The PDK used here is ASAP7 with modified .lib files: the timing, capacitance and power values were changed, while the .lef, .gds and wire RC files are unchanged. All results below are for the modified .lib, and differ from what the original PDK gives.

File: src/rtl/seven_seg_scan_decoder.sv
`default_nettype none
// ============================================================================
// Module : seven_seg_scan_decoder
// Desc   : Samples a two-digit multiplexed active-low 7-segment bus and
//          reassembles complete frames into BCD digits and a 0..99 value.
// Rev    : 1.0  initial release
// ============================================================================
module seven_seg_scan_decoder #(
  parameter int STABLE_CYCLES  = 16,
  parameter int TIMEOUT_CYCLES = 4096
) (
  input  logic       sys_clk,
  input  logic       sys_rst,
  input  logic [3:0] seg,
  input  logic [7:0] segments,
  output logic [3:0] ones,
  output logic [3:0] tens,
  output logic [6:0] value,
  output logic       valid,
  output logic       frame_strobe,
  output logic       err
);

  localparam int SCW = $clog2(STABLE_CYCLES + 1);
  localparam int TCW = $clog2(TIMEOUT_CYCLES + 1);

  localparam logic [SCW-1:0] STABLE_FULL = SCW'(STABLE_CYCLES);
  localparam logic [SCW-1:0] STABLE_LAST = SCW'(STABLE_CYCLES - 1);
  localparam logic [TCW-1:0] TIMEOUT_END = TCW'(TIMEOUT_CYCLES);

  localparam logic [1:0] PH_GAP     = 2'd0;
  localparam logic [1:0] PH_ONES    = 2'd1;
  localparam logic [1:0] PH_TENS    = 2'd2;
  localparam logic [1:0] PH_ILLEGAL = 2'd3;

  localparam logic [1:0] ST_EMPTY     = 2'd0;
  localparam logic [1:0] ST_HAVE_ONES = 2'd1;
  localparam logic [1:0] ST_HAVE_TENS = 2'd2;

  // Decimal point carries no digit information.
  logic unused_dp;
  assign unused_dp = segments[7];

  logic [3:0]     seg_s1_q, seg_s1_d, seg_s2_q, seg_s2_d;
  logic [6:0]     pat_s1_q, pat_s1_d, pat_s2_q, pat_s2_d;
  logic [1:0]     prev_phase_q, prev_phase_d;
  logic [6:0]     prev_pat_q, prev_pat_d;
  logic [SCW-1:0] stab_cnt_q, stab_cnt_d;
  logic           done_q, done_d;
  logic [1:0]     state_q, state_d;
  logic [3:0]     tmp_q, tmp_d;
  logic [3:0]     ones_q, ones_d, tens_q, tens_d;
  logic [6:0]     value_q, value_d;
  logic           valid_q, valid_d;
  logic           strobe_q, strobe_d;
  logic           err_q, err_d;
  logic [TCW-1:0] tout_q, tout_d;

  logic [1:0] phase;
  logic       same;
  logic       capture;
  logic       illegal_entry;
  logic [6:0] lit;
  logic       dec_ok;
  logic [3:0] dec_digit;
  logic       emit;
  logic [3:0] new_ones, new_tens;

  always_comb begin
    seg_s1_d = seg;
    seg_s2_d = seg_s1_q;
    pat_s1_d = segments[6:0];
    pat_s2_d = pat_s1_q;

    case (seg_s2_q)
      4'b1110: phase = PH_ONES;
      4'b1101: phase = PH_TENS;
      4'b1111: phase = PH_GAP;
      default: phase = PH_ILLEGAL;
    endcase

    prev_phase_d = phase;
    prev_pat_d   = pat_s2_q;

    same = (phase == prev_phase_q) && (pat_s2_q == prev_pat_q);
    if (!same)
      stab_cnt_d = '0;
    else if (stab_cnt_q == STABLE_FULL)
      stab_cnt_d = stab_cnt_q;
    else
      stab_cnt_d = stab_cnt_q + SCW'(1);

    // One capture per phase visit; a glitch that settles back does not re-fire.
    capture = same && (stab_cnt_q == STABLE_LAST) && !done_q &&
              ((phase == PH_ONES) || (phase == PH_TENS));
    done_d  = (phase != prev_phase_q) ? 1'b0 : (done_q | capture);

    illegal_entry = (phase == PH_ILLEGAL) && (prev_phase_q != PH_ILLEGAL);

    lit    = ~pat_s2_q;
    dec_ok = 1'b1;
    case (lit)
      7'h3F, 7'h00: dec_digit = 4'd0;
      7'h06:        dec_digit = 4'd1;
      7'h5B:        dec_digit = 4'd2;
      7'h4F:        dec_digit = 4'd3;
      7'h66:        dec_digit = 4'd4;
      7'h6D:        dec_digit = 4'd5;
      7'h7D:        dec_digit = 4'd6;
      7'h07:        dec_digit = 4'd7;
      7'h7F:        dec_digit = 4'd8;
      7'h6F:        dec_digit = 4'd9;
      default: begin
        dec_digit = 4'd0;
        dec_ok    = 1'b0;
      end
    endcase

    state_d  = state_q;
    tmp_d    = tmp_q;
    ones_d   = ones_q;
    tens_d   = tens_q;
    value_d  = value_q;
    valid_d  = valid_q;
    strobe_d = 1'b0;
    err_d    = illegal_entry;
    tout_d   = tout_q;
    emit     = 1'b0;
    new_ones = (phase == PH_ONES) ? dec_digit : tmp_q;
    new_tens = (phase == PH_TENS) ? dec_digit : tmp_q;

    if (valid_q) begin
      tout_d = tout_q + TCW'(1);
      if (tout_d == TIMEOUT_END)
        valid_d = 1'b0;
    end

    if (capture) begin
      if (!dec_ok) begin
        err_d   = 1'b1;
        state_d = ST_EMPTY;
      end else begin
        case (state_q)
          ST_EMPTY: begin
            state_d = (phase == PH_ONES) ? ST_HAVE_ONES : ST_HAVE_TENS;
            tmp_d   = dec_digit;
          end
          ST_HAVE_ONES: begin
            if (phase == PH_ONES) tmp_d = dec_digit;
            else                  emit  = 1'b1;
          end
          ST_HAVE_TENS: begin
            if (phase == PH_TENS) tmp_d = dec_digit;
            else                  emit  = 1'b1;
          end
          default: state_d = ST_EMPTY;
        endcase
      end
    end

    if (emit) begin
      state_d  = ST_EMPTY;
      ones_d   = new_ones;
      tens_d   = new_tens;
      value_d  = ({3'b000, new_tens} * 7'd10) + {3'b000, new_ones};
      strobe_d = 1'b1;
      valid_d  = 1'b1;
      tout_d   = '0;
    end
  end

  always_ff @(posedge sys_clk) begin
    if (sys_rst) begin
      // Sync stages idle as "all digits off, all segments dark".
      seg_s1_q     <= 4'hF;
      seg_s2_q     <= 4'hF;
      pat_s1_q     <= 7'h7F;
      pat_s2_q     <= 7'h7F;
      prev_phase_q <= PH_GAP;
      prev_pat_q   <= 7'h7F;
      stab_cnt_q   <= '0;
      done_q       <= 1'b0;
      state_q      <= ST_EMPTY;
      tmp_q        <= 4'd0;
      ones_q       <= 4'd0;
      tens_q       <= 4'd0;
      value_q      <= 7'd0;
      valid_q      <= 1'b0;
      strobe_q     <= 1'b0;
      err_q        <= 1'b0;
      tout_q       <= '0;
    end else begin
      seg_s1_q     <= seg_s1_d;
      seg_s2_q     <= seg_s2_d;
      pat_s1_q     <= pat_s1_d;
      pat_s2_q     <= pat_s2_d;
      prev_phase_q <= prev_phase_d;
      prev_pat_q   <= prev_pat_d;
      stab_cnt_q   <= stab_cnt_d;
      done_q       <= done_d;
      state_q      <= state_d;
      tmp_q        <= tmp_d;
      ones_q       <= ones_d;
      tens_q       <= tens_d;
      value_q      <= value_d;
      valid_q      <= valid_d;
      strobe_q     <= strobe_d;
      err_q        <= err_d;
      tout_q       <= tout_d;
    end
  end

  assign ones         = ones_q;
  assign tens         = tens_q;
  assign value        = value_q;
  assign valid        = valid_q;
  assign frame_strobe = strobe_q;
  assign err          = err_q;

endmodule
`default_nettype wire

File: config.mk
export PLATFORM = asap7
export DESIGN_NAME = seven_seg_scan_decoder
export DESIGN_NICKNAME = d
export VERILOG_FILES = /design/src/rtl/seven_seg_scan_decoder.sv
export SDC_FILE = /design/constraint.sdc
export NUM_CORES = 1
export LEC_CHECK = 0
export ABC_AREA = 1
export BUFFER_PORTS_ARGS = -buffer_cell BUFx2_ASAP7_75t_R
export CORE_ASPECT_RATIO = 0.6
export CORE_MARGIN = 1
export CORE_UTILIZATION = 40
export CORNER = TC
export DETAILED_ROUTE_END_ITERATION = 16
export PLACE_DENSITY = 0.57
export SLEW_MARGIN = 20
export SYNTH_ARGS = -nofsm -noshare
export SYNTH_HDL_FRONTEND = slang
export SYNTH_SLANG_ARGS = --single-unit
export TC_NLDM_LIB_FILES = /design/modified/asap7sc7p5t_AO_RVT_TT_nldm_211120.lib /design/modified/asap7sc7p5t_INVBUF_RVT_TT_nldm_220122.lib /design/modified/asap7sc7p5t_OA_RVT_TT_nldm_211120.lib /design/modified/asap7sc7p5t_SIMPLE_RVT_TT_nldm_211120.lib /design/modified/asap7sc7p5t_SEQ_RVT_TT_nldm_220123.lib
File: constraint.sdc
# times in ps, capacitances in fF
create_clock -name sys_clk -period 850 [get_ports sys_clk]
set_input_delay 170 -clock sys_clk [delete_from_list [all_inputs] [get_ports sys_clk]]
set_output_delay 170 -clock sys_clk [all_outputs]
set_load 1 [all_outputs]
File: asap7_excerpts/config.mk
# Some lines of asap7/config.mk
# A value set with ?= is a default, which the design's own settings replace.
export DONT_USE_CELLS          = *x1p*_ASAP7* *xp*_ASAP7*
export DONT_USE_CELLS          += SDF* ICG*
export PLACE_DENSITY ?= 0.60
export MIN_ROUTING_LAYER       ?= M2
export MIN_CLK_ROUTING_LAYER   ?= M4
export MAX_ROUTING_LAYER       ?= M7
File: asap7_excerpts/tech.lef
# Some lines of asap7/lef/asap7_tech_1x_201209.lef
LAYER M1
  TYPE ROUTING ;
  DIRECTION VERTICAL ;
  PITCH 0.036 ;
  WIDTH 0.018 ;
END M1
LAYER M2
  TYPE ROUTING ;
  DIRECTION HORIZONTAL ;
  WIDTH 0.018 ;
  PITCH 0.045 0.036 ;
END M2
LAYER M3
  TYPE ROUTING ;
  DIRECTION VERTICAL ;
  PITCH 0.036 ;
  WIDTH 0.018 ;
END M3
LAYER M4
  TYPE ROUTING ;
  DIRECTION HORIZONTAL ;
  PITCH 0.048 ;
  WIDTH 0.024 ;
END M4
LAYER M5
  TYPE ROUTING ;
  DIRECTION VERTICAL ;
  PITCH 0.048 ;
  WIDTH 0.024 ;
END M5
LAYER M6
  TYPE ROUTING ;
  DIRECTION HORIZONTAL ;
  PITCH 0.064 ;
  WIDTH 0.032 ;
END M6
LAYER M7
  TYPE ROUTING ;
  DIRECTION VERTICAL ;
  PITCH 0.064 ;
  WIDTH 0.032 ;
  TYPE ROUTING ;
  DIRECTION VERTICAL ;
END M7
# Some lines of asap7/lef/asap7sc7p5t_28_R_1x_220121a.lef
SITE asap7sc7p5t
  CLASS CORE ;
  SIZE 0.054 BY 0.270 ;
END asap7sc7p5t
File: asap7_excerpts/setRC.tcl
# Some lines of asap7/setRC.tcl
# kohm/um and fF/um, for estimates until the routed wires are extracted.
set_layer_rc -layer M2 -resistance 4.62311E-02 -capacitance 1.84542E-01
set_layer_rc -layer M3 -resistance 3.63251E-02 -capacitance 1.53955E-01
set_layer_rc -layer M4 -resistance 2.03083E-02 -capacitance 1.89434E-01
set_layer_rc -layer M5 -resistance 1.93005E-02 -capacitance 1.71593E-01
set_layer_rc -layer M6 -resistance 1.18619E-02 -capacitance 1.76146E-01
set_layer_rc -layer M7 -resistance 1.25311E-02 -capacitance 1.47030E-01
set_wire_rc -signal -resistance 3.23151E-02 -capacitance 1.73323E-01
set_wire_rc -clock -resistance 5.13971E-02 -capacitance 1.44549E-01
File: asap7_excerpts/modified/cells.lib
/* modified .lib (not the original values) */
/* Excerpt of the modified library that the flow read. Cells: for some kinds of gate, the type with
   the most total area after synthesis of the first run. Some cells of the worst setup path after
   synthesis of the first run are included. Delay tables are given for some arcs of that path, cut
   to the rows and columns near its slews and loads. Of an arc's conditions, only those that set its
   delay on the path are kept. Further tables are examples, with their first few index points only.
   Units and nominal conditions, the same in each file, are given once. Everything else is left out.
   */
/* /design/modified/asap7sc7p5t_AO_RVT_TT_nldm_211120.lib (modified) */
library (asap7sc7p5t_AO_RVT_TT_nldm_211120) {
  delay_model : table_lookup;
  capacitive_load_unit (1,ff);
  leakage_power_unit : "1pW";
  time_unit : "1ps";
  voltage_unit : "1V";
  nom_voltage : 0.7;
  lu_table_template (delay_template_7x7_x1) {
    variable_1 : input_net_transition;
    variable_2 : total_output_net_capacitance;
  }
  cell (AO21x1_ASAP7_75t_R) {
    area : 0.08748;
    pin (Y) {
      direction : output;
      function : "(A1 * A2) + (B)";
      timing () {
        related_pin : "B";
        timing_sense : positive_unate;
        timing_type : combinational;
        when : "(!A1 * A2)";
        cell_rise (delay_template_7x7_x1) {
          index_1 ("5, 10, 20, 40");
          index_2 ("1.44, 2.88, 5.76");
          values ( \
            "18.5197, 24.9418, 37.5244", \
            "20.4658, 26.9034, 39.4976", \
            "23.7414, 30.192, 42.8137", \
            "28.3568, 34.8768, 47.5475" \
          );
        }
      }
    }
    pin (A1) {
      direction : input;
      capacitance : 0.728393;
    }
    pin (A2) {
      direction : input;
      capacitance : 0.746726;
    }
    pin (B) {
      direction : input;
      capacitance : 0.747665;
    }
  }
  cell (AOI21x1_ASAP7_75t_R) {
    area : 0.11664;
    leakage_power () {
      value : 199.326;
    }
    pin (Y) {
      direction : output;
      function : "(!A1 * !B) + (!A2 * !B)";
    }
    pin (A1) {
      direction : input;
      capacitance : 1.4574;
    }
    pin (A2) {
      direction : input;
      capacitance : 1.26191;
    }
    pin (B) {
      direction : input;
      capacitance : 1.48602;
    }
  }
}
/* /design/modified/asap7sc7p5t_INVBUF_RVT_TT_nldm_220122.lib (modified) */
library (asap7sc7p5t_INVBUF_RVT_TT_nldm_211120) {
  lu_table_template (delay_template_7x7_x1) {
    variable_1 : input_net_transition;
    variable_2 : total_output_net_capacitance;
  }
  power_lut_template (power_template_7x7_x1) {
    variable_1 : input_transition_time;
    variable_2 : total_output_net_capacitance;
  }
  cell (BUFx2_ASAP7_75t_R) {
    area : 0.0729;
    leakage_power () {
      value : 178.718;
    }
    pin (Y) {
      direction : output;
      function : "A";
      timing () {
        related_pin : "A";
        timing_sense : positive_unate;
        timing_type : combinational;
        cell_rise (delay_template_7x7_x1) {
          index_1 ("5, 10");
          index_2 ("1.44, 2.88");
          values ( \
            "17.8247, 21.3145", \
            "19.6957, 23.1122" \
          );
        }
      }
    }
    pin (A) {
      direction : input;
      capacitance : 0.571679;
    }
  }
  cell (INVx1_ASAP7_75t_R) {
    area : 0.04374;
    leakage_power () {
      value : 62.4137;
    }
    pin (Y) {
      direction : output;
      function : "!A";
      internal_power () {
        related_pin : "A";
        rise_power (power_template_7x7_x1) {
          index_1 ("5, 10");
          index_2 ("0.72, 1.44, 2.88");
          values ( \
            "0.0741614, 0.0761018, 0.0774127", \
            "0.0709046, 0.0727352, 0.0732958" \
          );
        }
      }
    }
    pin (A) {
      direction : input;
      capacitance : 0.805906;
    }
  }
  cell (INVx2_ASAP7_75t_R) {
    area : 0.05832;
    pin (Y) {
      direction : output;
      function : "!A";
      timing () {
        related_pin : "A";
        timing_sense : negative_unate;
        timing_type : combinational;
        cell_rise (delay_template_7x7_x1) {
          index_1 ("40, 80");
          index_2 ("1.44, 2.88");
          values ( \
            "18.4374, 24.9035", \
            "24.8309, 33.7808" \
          );
        }
      }
    }
    pin (A) {
      direction : input;
      capacitance : 1.55065;
    }
  }
}
/* /design/modified/asap7sc7p5t_OA_RVT_TT_nldm_211120.lib (modified) */
library (asap7sc7p5t_OA_RVT_TT_nldm_211120) {
  lu_table_template (delay_template_7x7_x1) {
    variable_1 : input_net_transition;
    variable_2 : total_output_net_capacitance;
  }
  cell (OA21x2_ASAP7_75t_R) {
    area : 0.10206;
    leakage_power () {
      value : 195.604;
    }
    pin (Y) {
      direction : output;
      function : "(A1 * B) + (A2 * B)";
      timing () {
        related_pin : "A1";
        timing_sense : positive_unate;
        timing_type : combinational;
        cell_rise (delay_template_7x7_x1) {
          index_1 ("5, 10, 20");
          index_2 ("1.44, 2.88");
          values ( \
            "27.5557, 32.3736", \
            "29.5426, 34.3572", \
            "33.8672, 38.6087" \
          );
        }
      }
    }
    pin (A1) {
      direction : input;
      capacitance : 0.637887;
    }
    pin (A2) {
      direction : input;
      capacitance : 0.672625;
    }
    pin (B) {
      direction : input;
      capacitance : 0.658552;
    }
  }
}
/* /design/modified/asap7sc7p5t_SIMPLE_RVT_TT_nldm_211120.lib (modified) */
library (asap7sc7p5t_SIMPLE_RVT_TT_nldm_211120) {
  lu_table_template (delay_template_7x7_x1) {
    variable_1 : input_net_transition;
    variable_2 : total_output_net_capacitance;
  }
  power_lut_template (power_template_7x7_x1) {
    variable_1 : input_transition_time;
    variable_2 : total_output_net_capacitance;
  }
  cell (AND3x1_ASAP7_75t_R) {
    area : 0.08748;
    leakage_power () {
      value : 122.927;
    }
    pin (Y) {
      direction : output;
      function : "(A * B * C)";
      timing () {
        related_pin : "A";
        timing_sense : positive_unate;
        timing_type : combinational;
        cell_rise (delay_template_7x7_x1) {
          index_1 ("10, 20, 40, 80");
          index_2 ("0.72, 1.44");
          values ( \
            "19.9511, 23.2447", \
            "22.416, 25.6148", \
            "26.6067, 29.9016", \
            "32.2732, 35.5748" \
          );
        }
      }
    }
    pin (A) {
      direction : input;
      capacitance : 0.595653;
    }
    pin (B) {
      direction : input;
      capacitance : 0.558545;
    }
    pin (C) {
      direction : input;
      capacitance : 0.557813;
    }
  }
  cell (FAx1_ASAP7_75t_R) {
    area : 0.20412;
    leakage_power () {
      value : 216.433;
    }
    pin (CON) {
      direction : output;
      function : "(!A * !B) + (!A * !CI) + (!B * !CI)";
      timing () {
        related_pin : "CI";
        timing_sense : negative_unate;
        timing_type : combinational;
        when : "(A * !B)";
        cell_fall (delay_template_7x7_x1) {
          index_1 ("20, 40, 80");
          index_2 ("0.72, 1.44");
          values ( \
            "18.1299, 22.2711", \
            "23.4639, 28.4917", \
            "30.6495, 37.1985" \
          );
        }
      }
    }
    pin (SN) {
      direction : output;
      function : "(A * B * !CI) + (A * !B * CI) + (!A * B * CI) + (!A * !B * !CI)";
    }
    pin (A) {
      direction : input;
      capacitance : 1.82696;
    }
    pin (B) {
      direction : input;
      capacitance : 1.99671;
    }
    pin (CI) {
      direction : input;
      capacitance : 1.49446;
    }
  }
  cell (NAND2x1_ASAP7_75t_R) {
    area : 0.08748;
    leakage_power () {
      value : 133.204;
    }
    pin (Y) {
      direction : output;
      function : "(!A) + (!B)";
    }
    pin (A) {
      direction : input;
      capacitance : 0.970379;
    }
    pin (B) {
      direction : input;
      capacitance : 0.970524;
    }
  }
  cell (NAND2x2_ASAP7_75t_R) {
    area : 0.1458;
    pin (Y) {
      direction : output;
      function : "(!A) + (!B)";
      timing () {
        related_pin : "B";
        timing_sense : negative_unate;
        timing_type : combinational;
        cell_rise (delay_template_7x7_x1) {
          index_1 ("10, 20, 40");
          index_2 ("1.44, 2.88, 5.76, 11.52");
          values ( \
            "13.3835, 17.3494, 24.9891, 40.0655", \
            "17.486, 21.9951, 29.6418, 44.6525", \
            "23.3809, 29.4403, 39.1067, 54.6153" \
          );
        }
      }
    }
    pin (A) {
      direction : input;
      capacitance : 1.88361;
    }
    pin (B) {
      direction : input;
      capacitance : 1.99873;
    }
  }
  cell (NOR2x1_ASAP7_75t_R) {
    area : 0.08748;
    leakage_power () {
      value : 104.22;
    }
    pin (Y) {
      direction : output;
      function : "(!A * !B)";
      internal_power () {
        related_pin : "B";
        rise_power (power_template_7x7_x1) {
          index_1 ("5, 10");
          index_2 ("0.72, 1.44, 2.88");
          values ( \
            "0.218958, 0.223249, 0.226332", \
            "0.212016, 0.218619, 0.220451" \
          );
        }
      }
    }
    pin (A) {
      direction : input;
      capacitance : 1.2517;
    }
    pin (B) {
      direction : input;
      capacitance : 1.27147;
    }
  }
  cell (NOR2x2_ASAP7_75t_R) {
    area : 0.1458;
    pin (Y) {
      direction : output;
      function : "(!A * !B)";
      timing () {
        related_pin : "B";
        timing_sense : negative_unate;
        timing_type : combinational;
        cell_rise (delay_template_7x7_x1) {
          index_1 ("5, 10, 20");
          index_2 ("2.88, 5.76, 11.52");
          values ( \
            "9.33808, 14.1198, 23.466", \
            "10.6849, 15.4792, 24.8426", \
            "13.2883, 18.0838, 27.5206" \
          );
        }
      }
    }
    pin (A) {
      direction : input;
      capacitance : 2.41349;
    }
    pin (B) {
      direction : input;
      capacitance : 2.56354;
    }
  }
  cell (OR3x1_ASAP7_75t_R) {
    area : 0.08748;
    leakage_power () {
      value : 111.629;
    }
    pin (Y) {
      direction : output;
      function : "(A) + (B) + (C)";
      timing () {
        related_pin : "A";
        timing_sense : positive_unate;
        timing_type : combinational;
        cell_rise (delay_template_7x7_x1) {
          index_1 ("5, 10, 20");
          index_2 ("0.72, 1.44");
          values ( \
            "16.2317, 19.9653", \
            "18.2761, 22.0026", \
            "21.7836, 25.5191" \
          );
        }
      }
    }
    pin (A) {
      direction : input;
      capacitance : 0.739386;
    }
    pin (B) {
      direction : input;
      capacitance : 0.691328;
    }
    pin (C) {
      direction : input;
      capacitance : 0.691685;
    }
  }
  cell (XOR2x2_ASAP7_75t_R) {
    area : 0.16038;
    leakage_power () {
      value : 196.222;
    }
    pin (Y) {
      direction : output;
      function : "(A * !B) + (!A * B)";
      timing () {
        related_pin : "A";
        timing_sense : positive_unate;
        timing_type : combinational;
        when : "!B";
        cell_rise (delay_template_7x7_x1) {
          index_1 ("5, 10");
          index_2 ("1.44, 2.88, 5.76");
          values ( \
            "17.9179, 20.9567, 26.1647", \
            "18.8562, 21.893, 27.1009" \
          );
        }
      }
    }
    pin (A) {
      direction : input;
      capacitance : 1.22471;
    }
    pin (B) {
      direction : input;
      capacitance : 1.2928;
    }
  }
}
/* /design/modified/asap7sc7p5t_SEQ_RVT_TT_nldm_220123.lib (modified) */
library (asap7sc7p5t_SEQ_RVT_TT_nldm_220123) {
  lu_table_template (delay_template_7x7) {
    variable_1 : input_net_transition;
    variable_2 : total_output_net_capacitance;
  }
  power_lut_template (passive_power_template_7x1) {
    variable_1 : input_transition_time;
  }
  cell (DFFHQNx1_ASAP7_75t_R) {
    area : 0.2916;
    leakage_power () {
      value : 323.929;
    }
    pin (QN) {
      direction : output;
      function : "IQN";
      timing () {
        related_pin : "CLK";
        timing_sense : non_unate;
        timing_type : rising_edge;
        cell_fall (delay_template_7x7) {
          index_1 ("5, 10");
          index_2 ("5.76, 11.52, 23.04");
          values ( \
            "96.3511, 124.204, 175.709", \
            "98.6982, 126.544, 178.073" \
          );
        }
      }
    }
    pin (CLK) {
      direction : input;
      capacitance : 0.640894;
      internal_power () {
        when : "(!D * !QN)";
        fall_power (passive_power_template_7x1) {
          index_1 ("5, 10, 20");
          values ( \
            "0.476285, 0.473436, 0.46854" \
          );
        }
      }
    }
    pin (D) {
      direction : input;
      capacitance : 0.75441;
    }
    ff (IQN,IQNN) {
      clocked_on : "CLK";
      next_state : "!D";
    }
  }
}
The following results are with the modified .lib, not the original.
# Word level (Yosys, flattened, before mapping)

Cells that the tools add are included.

Register bits after elaboration: 74
Input port bits: 14
Word-level logic and storage cells: 87

$mul: 1
Bitwise gates (word level): 3
Reduce and logical (&&, ||, !) cells: 17
Add/sub/neg operators: 3
Equality and inequality tests: 26
Muxes and demuxes: 20

Operators with widths:

| operator                                          | number |
|---|---|
| == test 7 bit (second input constant)             | 7 |
| one-hot mux 4 bit (9 select lines)                | 1 |
| == test 7 x 3 -> 1 bit (second input constant)    | 2 |
| adder 13 x 1 -> 13 bit (second input constant)    | 1 |
| == test 13 bit (second input constant)            | 1 |
| == test 4 bit (second input constant)             | 3 |
| one-hot mux 4 bit (3 select lines)                | 1 |
| 2-to-1 mux 1 bit                                  | 11 |
| OR reduction 11 bit                               | 1 |
| 2-to-1 mux 4 bit                                  | 2 |
| OR reduction 2 bit                                | 4 |
| adder 7 x 4 -> 7 bit                              | 1 |
| == test 7 x 6 -> 1 bit (second input constant)    | 1 |
| == test 7 bit                                     | 1 |
| logical NOT 7 bit                                 | 1 |
| inverter 7 bit                                    | 1 |
| == test 2 bit (second input constant)             | 3 |
| multiplier 4 x 3 -> 6 bit (second input constant) | 1 |
| one-hot mux 2 bit (3 select lines)                | 1 |
| adder 5 x 1 -> 5 bit (second input constant)      | 1 |
| == test 5 x 4 -> 1 bit (second input constant)    | 1 |
| == test 5 bit (second input constant)             | 1 |
| logical AND 1 bit                                 | 5 |
| == test 2 x 1 -> 1 bit (second input constant)    | 2 |
| other kinds (14)                                  | 16 |

# Longest topological paths before layout

Gate-level depths: netlist of the first run.

Depth after elaboration: 9
Depth in mapped cells: 17
Depth with buffers taken out: 17

# Worst setup path after synthesis of the first run

No wires, ideal clock.

Kind: register to register
Start point: register pat_s2_q[0]
End point: register value_q[6], in the netlist value[6]
Data required time: 821.0 ps
Period minus slack after synthesis: 483.8 ps
Stages on the path, launching flop included: 18
Path buffers: 0
Path slack: 366.2 ps
Arrival: 454.9 ps
Cells stage by stage: DFFHQNx1 > INVx2 > NOR2x1 > NAND2x2 > NOR2x2 > NOR2x2 > AND3x1 > AO21x1 > INVx1 > NAND2x2 > FAx1 > INVx1 > FAx1 > INVx1 > NOR3x1 > NOR3x1 > NOR2x1 > NAND2x2

Cells in the longest elaborated chain, start to end: 6
Elaborated cells between the ends (all ways): 26
Those cells by class: 1 x add/sub; 1 x mul; 11 x eq/ne; 6 x mux; 1 x bitwise; 6 x reduce/logical

RTL lines:

| element                                                          | RTL line | source |
|---|---|---|
| from (decl)                                                      | 45       | `logic [6:0] pat_s1_q, pat_s1_d, pat_s2_q, pat_s2_d;` |
| from (signal assigned)                                           | 196      | `pat_s2_q <= pat_s2_d;` |
| inverter 7 bit / == test 7 bit (equally long branches)           | 100, 85  |  |
| == test 7 bit, or another cell as far along                      | 102      | `case (lit)` |
| one-hot mux 4 bit (9 select lines), or another cell as far along | 102      |  |
| 2-to-1 mux 4 bit, or another cell as far along                   | -        |  |
| multiplier 4 x 3 -> 6 bit, or another cell as far along          | 165      | `value_d = ({3'b000, new_tens} * 7'd10) + {3'b000, new_ones};` |
| adder 7 x 4 -> 7 bit / 2-to-1 mux 1 bit (equally long branches)  | 165, 138 |  |
| to (signal assigned)                                             | 205      | `value_q <= value_d;` |
| to (decl)                                                        | 53       | `logic [6:0] value_q, value_d;` |

Parallel ways exist; a longest one is shown, timed or not.
A chain may end at the register's enable or synchronous reset.

# Worst setup path in the final report of the first run

Start point: register pat_s2_q[4]
End point: register value_q[6], in the netlist value[6]

Same word-level chain as after synthesis.

# Cells and area after synthesis of the first run, for the excerpt's cell types

Instances and area:

| cell             | number | area of all instances (µm²) |
|---|---|---|
| DFFHQNx1         | 73     | 21.287 |
| NOR2x1           | 49     | 4.287 |
| INVx1            | 78     | 3.412 |
| NAND2x1          | 29     | 2.537 |
| AND3x1           | 28     | 2.449 |
| XOR2x2           | 12     | 1.925 |
| AOI21x1          | 11     | 1.283 |
| AO21x1           | 14     | 1.225 |
| NAND2x2          | 8      | 1.166 |
| OA21x2           | 9      | 0.919 |
| NOR2x2           | 4      | 0.583 |
| BUFx2            | 7      | 0.510 |
| FAx1             | 2      | 0.408 |
| INVx2            | 5      | 0.292 |
| OR3x1            | 3      | 0.262 |
| other types (26) | 87     | 10.454 |
| total            | 419    | 52.998 |

# Slew, load and delay along the worst setup path after synthesis of the first run

No wires, ideal clock.

Kind: register to register
Clock arrival at the launching flip-flop: 0.0 ps

Arc by arc:

| cell     | timing arc | edge in and out | slew at the input (ps) | load capacitance (fF) | cell delay (ps) | arrival at the output (ps) |
|---|---|---|---|---|---|---|
| DFFHQNx1 | CLK -> QN  | rise -> fall    | 0.0                    | 6.03                  | 95.3            | 95.3 |
| INVx2    | A -> Y     | fall -> rise    | 74.0                   | 1.27                  | 22.9            | 118.2 |
| NOR2x1   | B -> Y     | rise -> fall    | 26.6                   | 2.00                  | 15.4            | 133.6 |
| NAND2x2  | B -> Y     | fall -> rise    | 16.7                   | 4.58                  | 25.0            | 158.5 |
| NOR2x2   | B -> Y     | rise -> fall    | 35.5                   | 3.82                  | 17.2            | 175.7 |
| NOR2x2   | B -> Y     | fall -> rise    | 18.2                   | 5.73                  | 17.6            | 193.3 |
| AND3x1   | A -> Y     | rise -> rise    | 25.4                   | 0.74                  | 23.6            | 216.9 |
| AO21x1   | B -> Y     | rise -> rise    | 11.4                   | 1.77                  | 22.4            | 239.3 |
| INVx1    | A -> Y     | rise -> fall    | 22.5                   | 3.00                  | 24.3            | 263.6 |
| NAND2x2  | B -> Y     | fall -> rise    | 30.1                   | 2.15                  | 23.1            | 286.7 |
| FAx1     | CI -> CON  | rise -> fall    | 30.1                   | 0.81                  | 21.4            | 308.1 |
| INVx1    | A -> Y     | fall -> rise    | 26.3                   | 2.00                  | 24.1            | 332.2 |
| FAx1     | B -> CON   | rise -> fall    | 29.5                   | 0.81                  | 22.8            | 354.9 |
| INVx1    | A -> Y     | fall -> rise    | 25.9                   | 3.71                  | 32.9            | 387.9 |
| NOR3x1   | B -> Y     | rise -> fall    | 46.2                   | 2.74                  | 25.6            | 413.4 |
| NOR3x1   | A -> Y     | fall -> rise    | 27.0                   | 1.27                  | 14.1            | 427.5 |
| NOR2x1   | B -> Y     | rise -> fall    | 19.0                   | 2.00                  | 13.7            | 441.2 |
| NAND2x2  | B -> Y     | fall -> rise    | 15.8                   | 0.75                  | 13.7            | 454.9 |

Arrival: 454.9 ps
Data required time: 821.0 ps
Path slack: 366.2 ps

The following results are with the modified .lib, not the original.
==> results of run 1 <==
-- per-layer routing --
layer,share of wire,track usage
M3,0.40,0.0870
M4,0.072,0.0260
M6,0,0
M7,0,0
M2,0.50,0.146
M5,0.027,0.0178
-- registers in the layout (all words and copies together) (netlist names) --
name          count
stab_cnt_q        5
valid             1
seg_s1_q          4
value             6
ones              4
seg_s2_q          4
prev_phase_q      2
tout_q           13
prev_pat_q        7
pat_s1_q          7
state_q           2
tmp_q             4
frame_strobe      1
err               1
done_q            1
tens              4
pat_s2_q          7
-- cell families (layout without fill, tap and decap cells) --
| family | after synthesis | after routing | synth area share |
|---|---|---|---|
| AND/OR/NAND/NOR | 169 | 169 | 0.311 |
| buffers and inverters | 99 | 131 | 0.0979 |
| AO/OA/AOI/OAI | 60 | 60 | 0.132 |
| XOR/XNOR | 16 | 16 | 0.0490 |
| flip-flops | 73 | 73 | 0.402 |
| adder cells (fa/ha/maj) | 2 | 2 | 0.00770 |
-- where the power goes --
part | switching, W | internal, W
logic | 0.00000905 | 0.00000537
clock network | 0.0000507 | 0.0000347
registers | 0.00000194 | 0.0000850
total | 0.0000617 | 0.000125
-- through the flow --
stage          utilization  cell area (µm²)
2_1_floorplan            -             53.0
4_1_cts              0.453             57.9
6_report             0.453             57.9
5_1_grt              0.453             57.9
3_5_place_dp         0.436             55.7
3_3_place_gp         0.436             55.7
-- worst max-delay path: stages, from the launching register on --
cell and delay [ps]:
DFFHQNx1 131, INVx1 40, NAND2x2 37, NOR2x1 18
NOR2x1 17, AOI21x1 18, NOR2x1 24, INVx1 35
NAND2x2 32, FAx1 22, INVx1 24, FAx1 23
INVx1 34, NOR3x1 27, NOR3x1 15, NOR2x1 14
NAND2x2 15
-- cell usage in the layout (no fill, tap or decap), types with 2 or more instances in the layout --
| master | netlist | layout |
|---|---|---|
| OR3x1 | 3 | 3 |
| NOR2x2 | 4 | 4 |
| NOR2x1 | 49 | 49 |
| OAI21x1 | 3 | 3 |
| OA21x2 | 9 | 9 |
| AND3x1 | 28 | 28 |
| XNOR2x2 | 2 | 2 |
| AND5x1 | 2 | 2 |
| NAND2x2 | 8 | 8 |
| DFFHQNx1 | 73 | 73 |
| XOR2x2 | 12 | 12 |
| AO21x1 | 14 | 14 |
| AO21x2 | 2 | 2 |
| AND3x2 | 3 | 3 |
| AND2x4 | 4 | 4 |
| FAx1 | 2 | 2 |
| AO22x2 | 5 | 5 |
| INVx4 | 0 | 2 |
| AO32x1 | 2 | 2 |
| AND3x4 | 2 | 2 |
| NOR3x1 | 5 | 5 |
| NAND2x1 | 29 | 29 |
| BUFx2 | 7 | 30 |
| INVx6 | 0 | 2 |
| AOI211x1 | 3 | 3 |
| AO22x1 | 6 | 6 |
| AND4x1 | 3 | 3 |
| AOI21x1 | 11 | 11 |
| AOI22x1 | 2 | 2 |
| INVx1 | 78 | 78 |
| AND2x2 | 27 | 27 |
| INVx2 | 5 | 6 |
| BUFx4 | 0 | 9 |
-- worst paths after layout --
kind | startpoint | endpoint | slack (ps) | depth (start not counted)
setup / recovery | pat_s2_q[4] | value[6] | 301 | 16
hold / removal | pat_s1_q[3] | pat_s2_q[3] | 61 | 1
setup reg to reg | pat_s2_q[4] | value[6] | 301 | 16
hold reg to reg | pat_s1_q[3] | pat_s2_q[3] | 61 | 1
-- final cells by class --
type / count / area share
sequential: 73 / 0.368
tap: 64 / 0.0322
multi-input combinational: 247 / 0.458
clock buffer: 10 / 0.0234
inverter: 84 / 0.0653
clock inverter: 6 / 0.0136
timing repair buffer: 31 / 0.0393
==> impl_metrics.py, run 1 <==
metrics = {
    "run_status": {
        "status": "complete, no violations",
    },
    "sta": {
        "period_needed_ps": 549,
        "slew_headroom": 0.499,
        "slew_viol_final": 0,
        "worst_pin_slew_ps": 160,
        "fin_worst_skew_ps": 5.74,
        "fmax_mhz": 1820,
        "rsz0062_at_grt": "no",
        "hold_violations": 0,
        "min_period_over_period": 0.645,
        "hold_ws_ps": 61.2,
        "setup_tns_ps": 0,
        "setup_slack_ps": 301,
        "final-setup-viol-count": 0,
    },
    "placed_design": {
        "place_hpwl_um": 592,
        "place_inst": 499,
        "gp_congestion": 0.533,
        "pre_cts_ws_ps": 301,
        "portBuffers": 30,
    },
    "worst_setup_path": {
        "cp-start-kind": "register",
        "critPathRequiredTime_ps": 902,
        "crit_arrival_ps": 600,
        "crit_type": "reg -> reg",
        "crit_path_end_kind": "register",
        "crit_path_max_fanout": 8,
    },
    "logic_synthesis": {
        "synth_fp_nets": 435,
        "syn_avg_cell_area_um2": 0.126,
        "yosysSeqAreaShare": 0.402,
        "netlist_top_cells_count": "78 x INVx1, 73 x DFFHQNx1, 49 x NOR2x1, 29 x NAND2x1, 28 x AND3x1",
        "synth_top_area_cell": "DFFHQNx1",
        "synth_most_common_cell": "INVx1",
        "ys_types": 41,
        "async_flop_share": 0,
        "synth_ff_type": "DFFHQNx1",
        "netlist_area_um2": 53.0,
        "synth.top_cell.area_share": 0.402,
        "ys.warnings.count": 1,
        "synth_area_leaders": "DFFHQNx1 40%, NOR2x1 8.1%, INVx1 6.4%",
        "ys_ff_latch": 73,
        "synth_cells": 419,
    },
    "routing": {
        "drt_iter0_markers": 72,
        "dr_wl_m4_um": 56,
        "vias_per_cell": 6.08,
        "wl_um": 783,
        "vias": 3132,
        "postRouteAntennaNets": 0,
        "wl_m3_um": 310,
        "drc_errors": 0,
        "wl_m2_um": 394,
        "dr.pass1.iters": 4,
        "avgRoutedWirePerCell_um": 1.52,
    },
    "finish": {
        "seq_area_um2": 21.3,
        "insertedDiodeCount": 0,
        "layout.nets": 462,
        "fin_cells": 515,
        "fillers": 655,
        "multi_input_area_um2": 26.5,
        "synthToLayoutAreaGrowth_pct": 9.19,
        "layout-drive-gt1-share": 0.293,
    },
    "die": {
        "initial_core_util": 0.415,
        "core_area_um2": 128,
        "die_area_um2": 184,
        "std_cell_rows": 32,
        "die_h_um": 10.9,
        "ioPinCount": 32,
        "dieWidth_um": 16.9,
    },
    "cts": {
        "clk_pin_slew_ps": 32,
        "cts_resized": 0,
        "holdBufCountCts": 0,
        "cts_sinks": 73,
        "cts_buffers": 9,
        "postCtsSetupBuffers": 0,
        "cts_buffer_depth": 2,
        "cts_tree": "done",
        "ctsRootBufferMaster": "BUFx4",
        "htree_num_levels": 3,
        "clk_latency_ps": 71,
    },
    "grt": {
        "grt_usage": 0.0557,
        "grt_pass1_wl_um": 1330,
        "grt_pass1_vias": 2854,
        "grt_overflow": 0,
        "grt_max_degree": 26,
    },
    "power": {
        "power_w": 0.000187,
        "leakagePower_nw": 69.3,
        "ir_worst_vdd_v": 0.000962,
        "power.density_mw_per_mm2": 3230,
    },
    "flow_run": {
        "max_cap_viol_count": 0,
    },
    "worst_hold_path": {
        "hp-class": "reg -> reg",
    },
}
No activity file was read; power rests on OpenSTA's default activity.
==> run 2: changes to the inputs <==
- ABC_AREA: 1 -> 0
- PLACE_DENSITY: 0.57 -> 0.59
- clock period: 850 -> 490 ps (I/O delays scaled with it)
The following results are with the modified .lib, not the original.
==> run 2 against run 1 <==
Compared with the run above: sequential power increased by 72%; routed wire length up 18%; power is 68% higher; highest routed layer unchanged; first-iteration DRC count fell by 9.7%; largest power group unchanged; the flow now finishes with violations (negative setup slack); sequential cell count is the same; global-route usage grew 0.97 points.
==> impl_metrics.py, run 2 <==
metrics = {
    "worst_setup_path": {
        "reg2reg_slack_ps": -19,
        "r2r_start": "pat_s2_q[6]",
        "cpMaxStageDelayCell": "DFFHQNx1",
        "worstReg2RegEnd": "value[5]",
        "crit_arrival_ps": 559,
        "reg2reg_depth": 14,
        "crit_type": "reg -> reg",
        "cp-start-kind": "register",
        "worstPathCellList": "BUFx3 -> NAND3x1 -> OR5x1 -> AND3x2 -> AO21x1 -> OR2x2 -> FAx1 -> INVx1 -> FAx1 -> BUFx3 -> NAND2x2 -> OR3x1 -> AND4x1 -> AOI221x1",
        "crit_path_max_fanout": 4,
        "cp_slowest_stage_delay_ps": 93,
        "crit_path_end_kind": "register",
        "critPathRequiredTime_ps": 540,
    },
    "worst_hold_path": {
        "hold_path_end": "seg_s1_q[2]",
        "holdPathStages": 2,
        "hp-start": "seg[2]",
        "hp-class": "in -> reg",
    },
    "finish": {
        "fillers": 646,
        "largest_register_ffs": 13,
        "layout_common_cells": "73 x DFFHQNx1, 64 x BUFx3, 46 x NAND2x1",
        "final_common_cell": "DFFHQNx1",
        "top_register": "tout_q",
        "layout-drive-gt1-share": 0.426,
        "insertedDiodeCount": 0,
        "layout.nets": 495,
        "synthToLayoutAreaGrowth_pct": 19.9,
    },
    "sta": {
        "worst_pin_slew_ps": 129,
        "period_needed_ps": 509,
        "rsz0062_at_grt": "yes",
        "slew_viol_final": 0,
        "min_period_over_period": 1.04,
        "fin_worst_skew_ps": 5.49,
        "hold_violations": 0,
        "final-setup-viol-count": 3,
        "setup_slack_ps": -19.3,
        "slew_headroom": 0.598,
        "fmax_mhz": 1960,
    },
    "die": {
        "std_cell_rows": 32,
        "die_area_um2": 180,
        "die_h_um": 10.8,
        "initial_core_util": 0.409,
        "core_area_um2": 126,
        "ioPinCount": 32,
        "dieWidth_um": 16.7,
    },
    "logic_synthesis": {
        "synth.top_cell.area_share": 0.413,
        "syn_avg_cell_area_um2": 0.131,
        "yosysSeqAreaShare": 0.413,
        "synth_fp_nets": 408,
        "synth_cells": 392,
        "synth_top_area_cell": "DFFHQNx1",
        "ys_ff_latch": 73,
        "ys.warnings.count": 1,
        "synth_ff_type": "DFFHQNx1",
        "ys_types": 39,
        "synth_area_leaders": "DFFHQNx1 41%, NAND2x1 8.0%, AND3x1 4.4%",
        "netlist_top_cells_count": "73 x DFFHQNx1, 47 x NAND2x1, 37 x INVx1, 26 x AND3x1",
        "async_flop_share": 0,
        "netlist_area_um2": 51.5,
        "synth_most_common_cell": "DFFHQNx1",
    },
    "routing": {
        "vias_per_cell": 6.52,
        "wl_um": 922,
        "avgRoutedWirePerCell_um": 1.68,
        "drc_errors": 0,
        "postRouteAntennaNets": 0,
        "drt_iter0_markers": 65,
        "dr.pass1.iters": 3,
        "vias": 3571,
    },
    "cts": {
        "holdBufCountCts": 0,
        "htree_num_levels": 3,
        "clk_pin_slew_ps": 32,
        "cts_sinks": 73,
        "cts_buffer_depth": 2,
        "ctsRootBufferMaster": "BUFx4",
        "cts_tree": "done",
        "cts_buffers": 9,
        "clk_latency_ps": 70,
    },
    "placed_design": {
        "gp_congestion": 0.549,
        "portBuffers": 30,
        "place_hpwl_um": 691,
        "pre_cts_ws_ps": -19.8,
    },
    "grt": {
        "grt_overflow": 0,
        "grt_max_degree": 25,
        "grt_pass1_vias": 3190,
        "grt_pass1_wl_um": 1510,
        "grt_usage": 0.0655,
    },
    "power": {
        "power.density_mw_per_mm2": 5080,
        "leakagePower_nw": 82.8,
        "power_w": 0.000314,
        "ir_worst_vdd_v": 0.00174,
    },
    "run_status": {
        "status": "finished with violations",
        "violations": "negative setup slack",
    },
    "flow_run": {
        "max_cap_viol_count": 0,
    },
}
==> run 2: changes by cell type in the layout (fill, tap and decap cells not counted), sizes merged, moves of 5 or more <==
cell   change
BUF       +67
INV       -46
NOR2      -43
OR2       +23
OR3       +21
OA211     +14
AND2      -13
AO22      -11
NAND2     +10
OR4        +8
AND3       -7
OAI21      +6
AOI21      -5
XNOR2      +5
==> run 2: area by class of cell <==
cell class	instances	area, µm²	area share
multi-input cells	260	27.1	0.438
flip-flops and latches	73	21.3	0.344
repair buffers	97	8.22	0.133
well taps	64	1.87	0.0302
inverters	38	1.69	0.0274
clock buffers	11	1.21	0.0196
clock inverters	5	0.467	0.00755
==> run 2: power breakdown <==
group,internal [W],leakage [nW],switching [W]
clock,0.0000491,2.63,0.0000837
combinational,0.0000142,57.6,0.0000174
sequential,0.000148,22.6,0.00000221
total,0.000211,82.8,0.000103
==> run 2: worst max-delay path by stage <==
| stage | cells past startpoint | slack (ps) | endpoint | from |
|---|---|---|---|---|
| final | 14 | -19 | value[5] | pat_s2_q[6] |
| after global routing | 14 | -38 | value[5] | pat_s2_q[6] |
| after CTS | 14 | -27 | value[5] | pat_s2_q[6] |
| after detailed placement | 13 | -20 | value[5] | pat_s2_q[6] |
| after global placement | 13 | -18 | value[5] | pat_s2_q[6] |
| after floorplan | 13 | -15 | value[6] | pat_s2_q[4] |
==> run 2: kinds of logic (layout without fill, tap and decap cells) <==
family,after synthesis,after routing,synth area share
simple gates,171,171,0.303
flops,73,73,0.413
xor+xnor,17,17,0.0529
fa+ha+maj,2,2,0.00792
compound gates,70,70,0.158
buf+inv,59,151,0.0651
==> run 2: what timing repair did <==
action | 4_1_cts | 5_1_grt
setup buffers | 4 | 7
resized for setup | 2 | 1
pin swaps | 7 | 6
endpoints found under the setup margin | 8 | 7
gates cloned | 0 | 0
==> run 2: metal layers <==
layer  global-route usage  routed length (µm)
M6                      0                   0
M2                  0.172                 459
M4                 0.0268                  69
M3                  0.107                 378
M7                      0                   0
M5                 0.0148                  15
==> run 2: metrics by stage <==
stage / hold slack [ps] / instances / cell area, µm² / setup TNS [ps] / util
2_1_floorplan: 64.2 / 392 / 51.7 / -39.9 / -
3_3_place_gp: 64.3 / 521 / 59.1 / -98.1 / 0.469
3_5_place_dp: 64.6 / 521 / 59.1 / -116 / 0.469
4_1_cts: 44.5 / 541 / 61.1 / -59.4 / 0.485
5_1_grt: 41.5 / 548 / 61.8 / -97.5 / 0.491
6_report: 46.5 / 548 / 61.8 / -41.0 / 0.491
==> run 2: worst max-delay path, delay by kind of cell, from the launching register on <==
kind,cells,cell delay [ps]
compound gates,2,44
buf+inv,3,84
fa+ha+maj,2,63
flops,1,93
simple gates,7,204
==> run 3: changes to the inputs <==
- PLACE_DENSITY: 0.59 -> 0.57
- clock period: 490 -> 620 ps (I/O delays scaled with it)
The following results are with the modified .lib, not the original.
==> run 3 against run 2 <==
Compared with the run above: the run now ends clean; clock power fell by 8%; worst setup slack improved by 68 ps; sequential power fell by 21%; final cell count fell by 10%; final area fell by 7.7%; register-to-register slack improved by 68 ps; critical endpoint is now value[6]; largest power group is now the clock network.
==> impl_metrics.py, run 3 (synthesis results as in run 2) <==
metrics = {
    "power": {
        "clkPwrFrac": 0.470,
        "leakagePower_nw": 69.6,
        "p_seq_frac": 0.455,
        "switchingPower_w": 0.0000772,
        "power.density_mw_per_mm2": 4600,
        "swShare": 0.294,
        "ir_worst_vdd_v": 0.00138,
        "combPwrFrac": 0.075,
        "power.internal_w": 0.000185,
    },
    "die": {
        "die_area_um2": 180,
        "ioPinCount": 32,
        "std_cell_rows": 32,
        "dieWidth_um": 16.7,
        "die_h_um": 10.8,
        "initial_core_util": 0.409,
        "core_area_um2": 126,
    },
    "cts": {
        "clk_latency_ps": 69,
        "cts_resized": 0,
        "ctsRootBufferMaster": "BUFx4",
        "cts_tree": "done",
        "htree_num_levels": 3,
        "holdBufCountCts": 0,
        "cts_sinks": 73,
        "clk_pin_slew_ps": 28,
        "cts_buffer_depth": 2,
        "postCtsSetupBuffers": 0,
        "cts_buffers": 9,
    },
    "worst_setup_path": {
        "crit_arrival_ps": 623,
        "worstSetupEndpoint": "value[6]",
        "crit_path_end_kind": "register",
        "critPathRequiredTime_ps": 671,
        "worstReg2RegEnd": "value[6]",
        "r2r_start": "pat_s2_q[6]",
        "crit_type": "reg -> reg",
        "crit_path_max_fanout": 8,
        "reg2reg_depth": 12,
        "crit_start": "pat_s2_q[6]",
        "cp-start-kind": "register",
        "reg2reg_slack_ps": 48,
    },
    "routing": {
        "wl_um": 859,
        "wl_m2_um": 428,
        "vias": 3268,
        "vias_per_cell": 6.63,
        "wl_m3_um": 354,
        "drt_iter0_markers": 58,
        "dr_wl_m4_um": 60,
        "postRouteAntennaNets": 0,
        "avgRoutedWirePerCell_um": 1.74,
        "dr.pass1.iters": 4,
        "drc_errors": 0,
    },
    "placed_design": {
        "dpl_cell_area_um2": 55.0,
        "gp_congestion": 0.532,
        "place_hpwl_um": 635,
        "pre_cts_ws_ps": 48.8,
        "place_inst": 477,
        "portBuffers": 30,
    },
    "finish": {
        "synthToLayoutAreaGrowth_pct": 10.7,
        "fin_cells": 493,
        "layout_common_cells": "73 x DFFHQNx1, 47 x NAND2x1, 36 x INVx1",
        "largest_register_ffs": 13,
        "final_area_um2": 57.1,
        "insertedDiodeCount": 0,
        "layout.nets": 440,
        "top_register": "tout_q",
        "fillers": 649,
        "layout-drive-gt1-share": 0.340,
        "final_common_cell": "DFFHQNx1",
    },
    "sta": {
        "setup_tns_ps": 0,
        "slew_headroom": 0.563,
        "slew_viol_final": 0,
        "fin_worst_skew_ps": 4.54,
        "period_needed_ps": 572,
        "min_period_over_period": 0.922,
        "hold_violations": 0,
        "rsz0062_at_grt": "no",
        "worst_pin_slew_ps": 140,
        "setup_slack_ps": 48.2,
        "final-setup-viol-count": 0,
        "fmax_mhz": 1750,
    },
    "worst_hold_path": {
        "hp-class": "reg -> reg",
    },
    "grt": {
        "grt_max_degree": 26,
        "use_m4": 0.0274,
        "grt_use_m3": 0.108,
        "busiest_layer": "M2",
        "grt_pass1_vias": 3146,
        "grt_usage": 0.0640,
        "grt_pass1_wl_um": 1470,
        "m2_usage": 0.163,
        "grt_overflow": 0,
    },
    "run_status": {
        "status": "complete, no violations",
    },
    "flow_run": {
        "max_cap_viol_count": 0,
    },
}
## run 3: changes by cell type in the layout (fill, tap and decap cells not counted), sizes merged
cell	previous run	this run
BUF	108	56
INV	43	40
## run 3: critical path: stages (launching register included)
cell	delay (ps)
DFFHQNx1	105
BUFx3	41
OR5x1	74
AO21x1	43
AND2x2	34
OR2x2	39
FAx1	23
INVx1	25
FAx1	47
INVx1	35
AO221x1	49
NOR2x1	12
AO221x1	24
## run 3: cell type report
cell class / count / area, µm² / area share
multi-input combinational: 260 / 26.9 / 0.471
sequential: 73 / 21.3 / 0.373
inverter: 38 / 1.69 / 0.0296
timing repair buffer: 42 / 3.24 / 0.0567
tap: 64 / 1.87 / 0.0327
clock inverter: 2 / 0.204 / 0.00358
clock buffer: 14 / 1.88 / 0.0330
## run 3: worst min path at each step
stage,from,endpoint,slack (ps),cells past startpoint
after global routing,pat_s1_q[6],pat_s2_q[6],63,1
after floorplan,pat_s1_q[0],pat_s2_q[0],64,1
final,pat_s1_q[1],pat_s2_q[1],62,1
after CTS,pat_s1_q[1],pat_s2_q[1],62,1
after global placement,seg_s1_q[2],seg_s2_q[2],64,1
after detailed placement,pat_s1_q[2],pat_s2_q[2],65,1
## run 3: power groups by stage
stage / Combinational, W / Sequential (W) / Clock (W)
final: 0.0000197 / 0.000119 / 0.000123
after global routing: 0.0000208 / 0.000119 / 0.000131
after CTS: 0.0000198 / 0.000119 / 0.000125
after detailed placement: 0.0000198 / 0.000124 / 0
after global placement: 0.0000197 / 0.000124 / 0
after floorplan: 0.0000175 / 0.000123 / 0
## run 3: stage by stage
stage | util | hold WS, ps | power, W
floorplan | - | 64.2 | 0.000141
global placement | 0.436 | 64.3 | 0.000144
detailed placement | 0.436 | 64.6 | 0.000144
CTS | 0.453 | 61.5 | 0.000265
global route | 0.453 | 63.4 | 0.000271
finish | 0.453 | 62.3 | 0.000262
## run 3: layer usage
| metal | part of all wire | vias up |
|---|---|---|
| M1 | - | 1386 |
| M2 | 0.50 | 1741 |
| M3 | 0.41 | 125 |
| M4 | 0.070 | 16 |
| M5 | 0.016 | 0 |
| M6 | 0 | 0 |
| M7 | 0 | - |
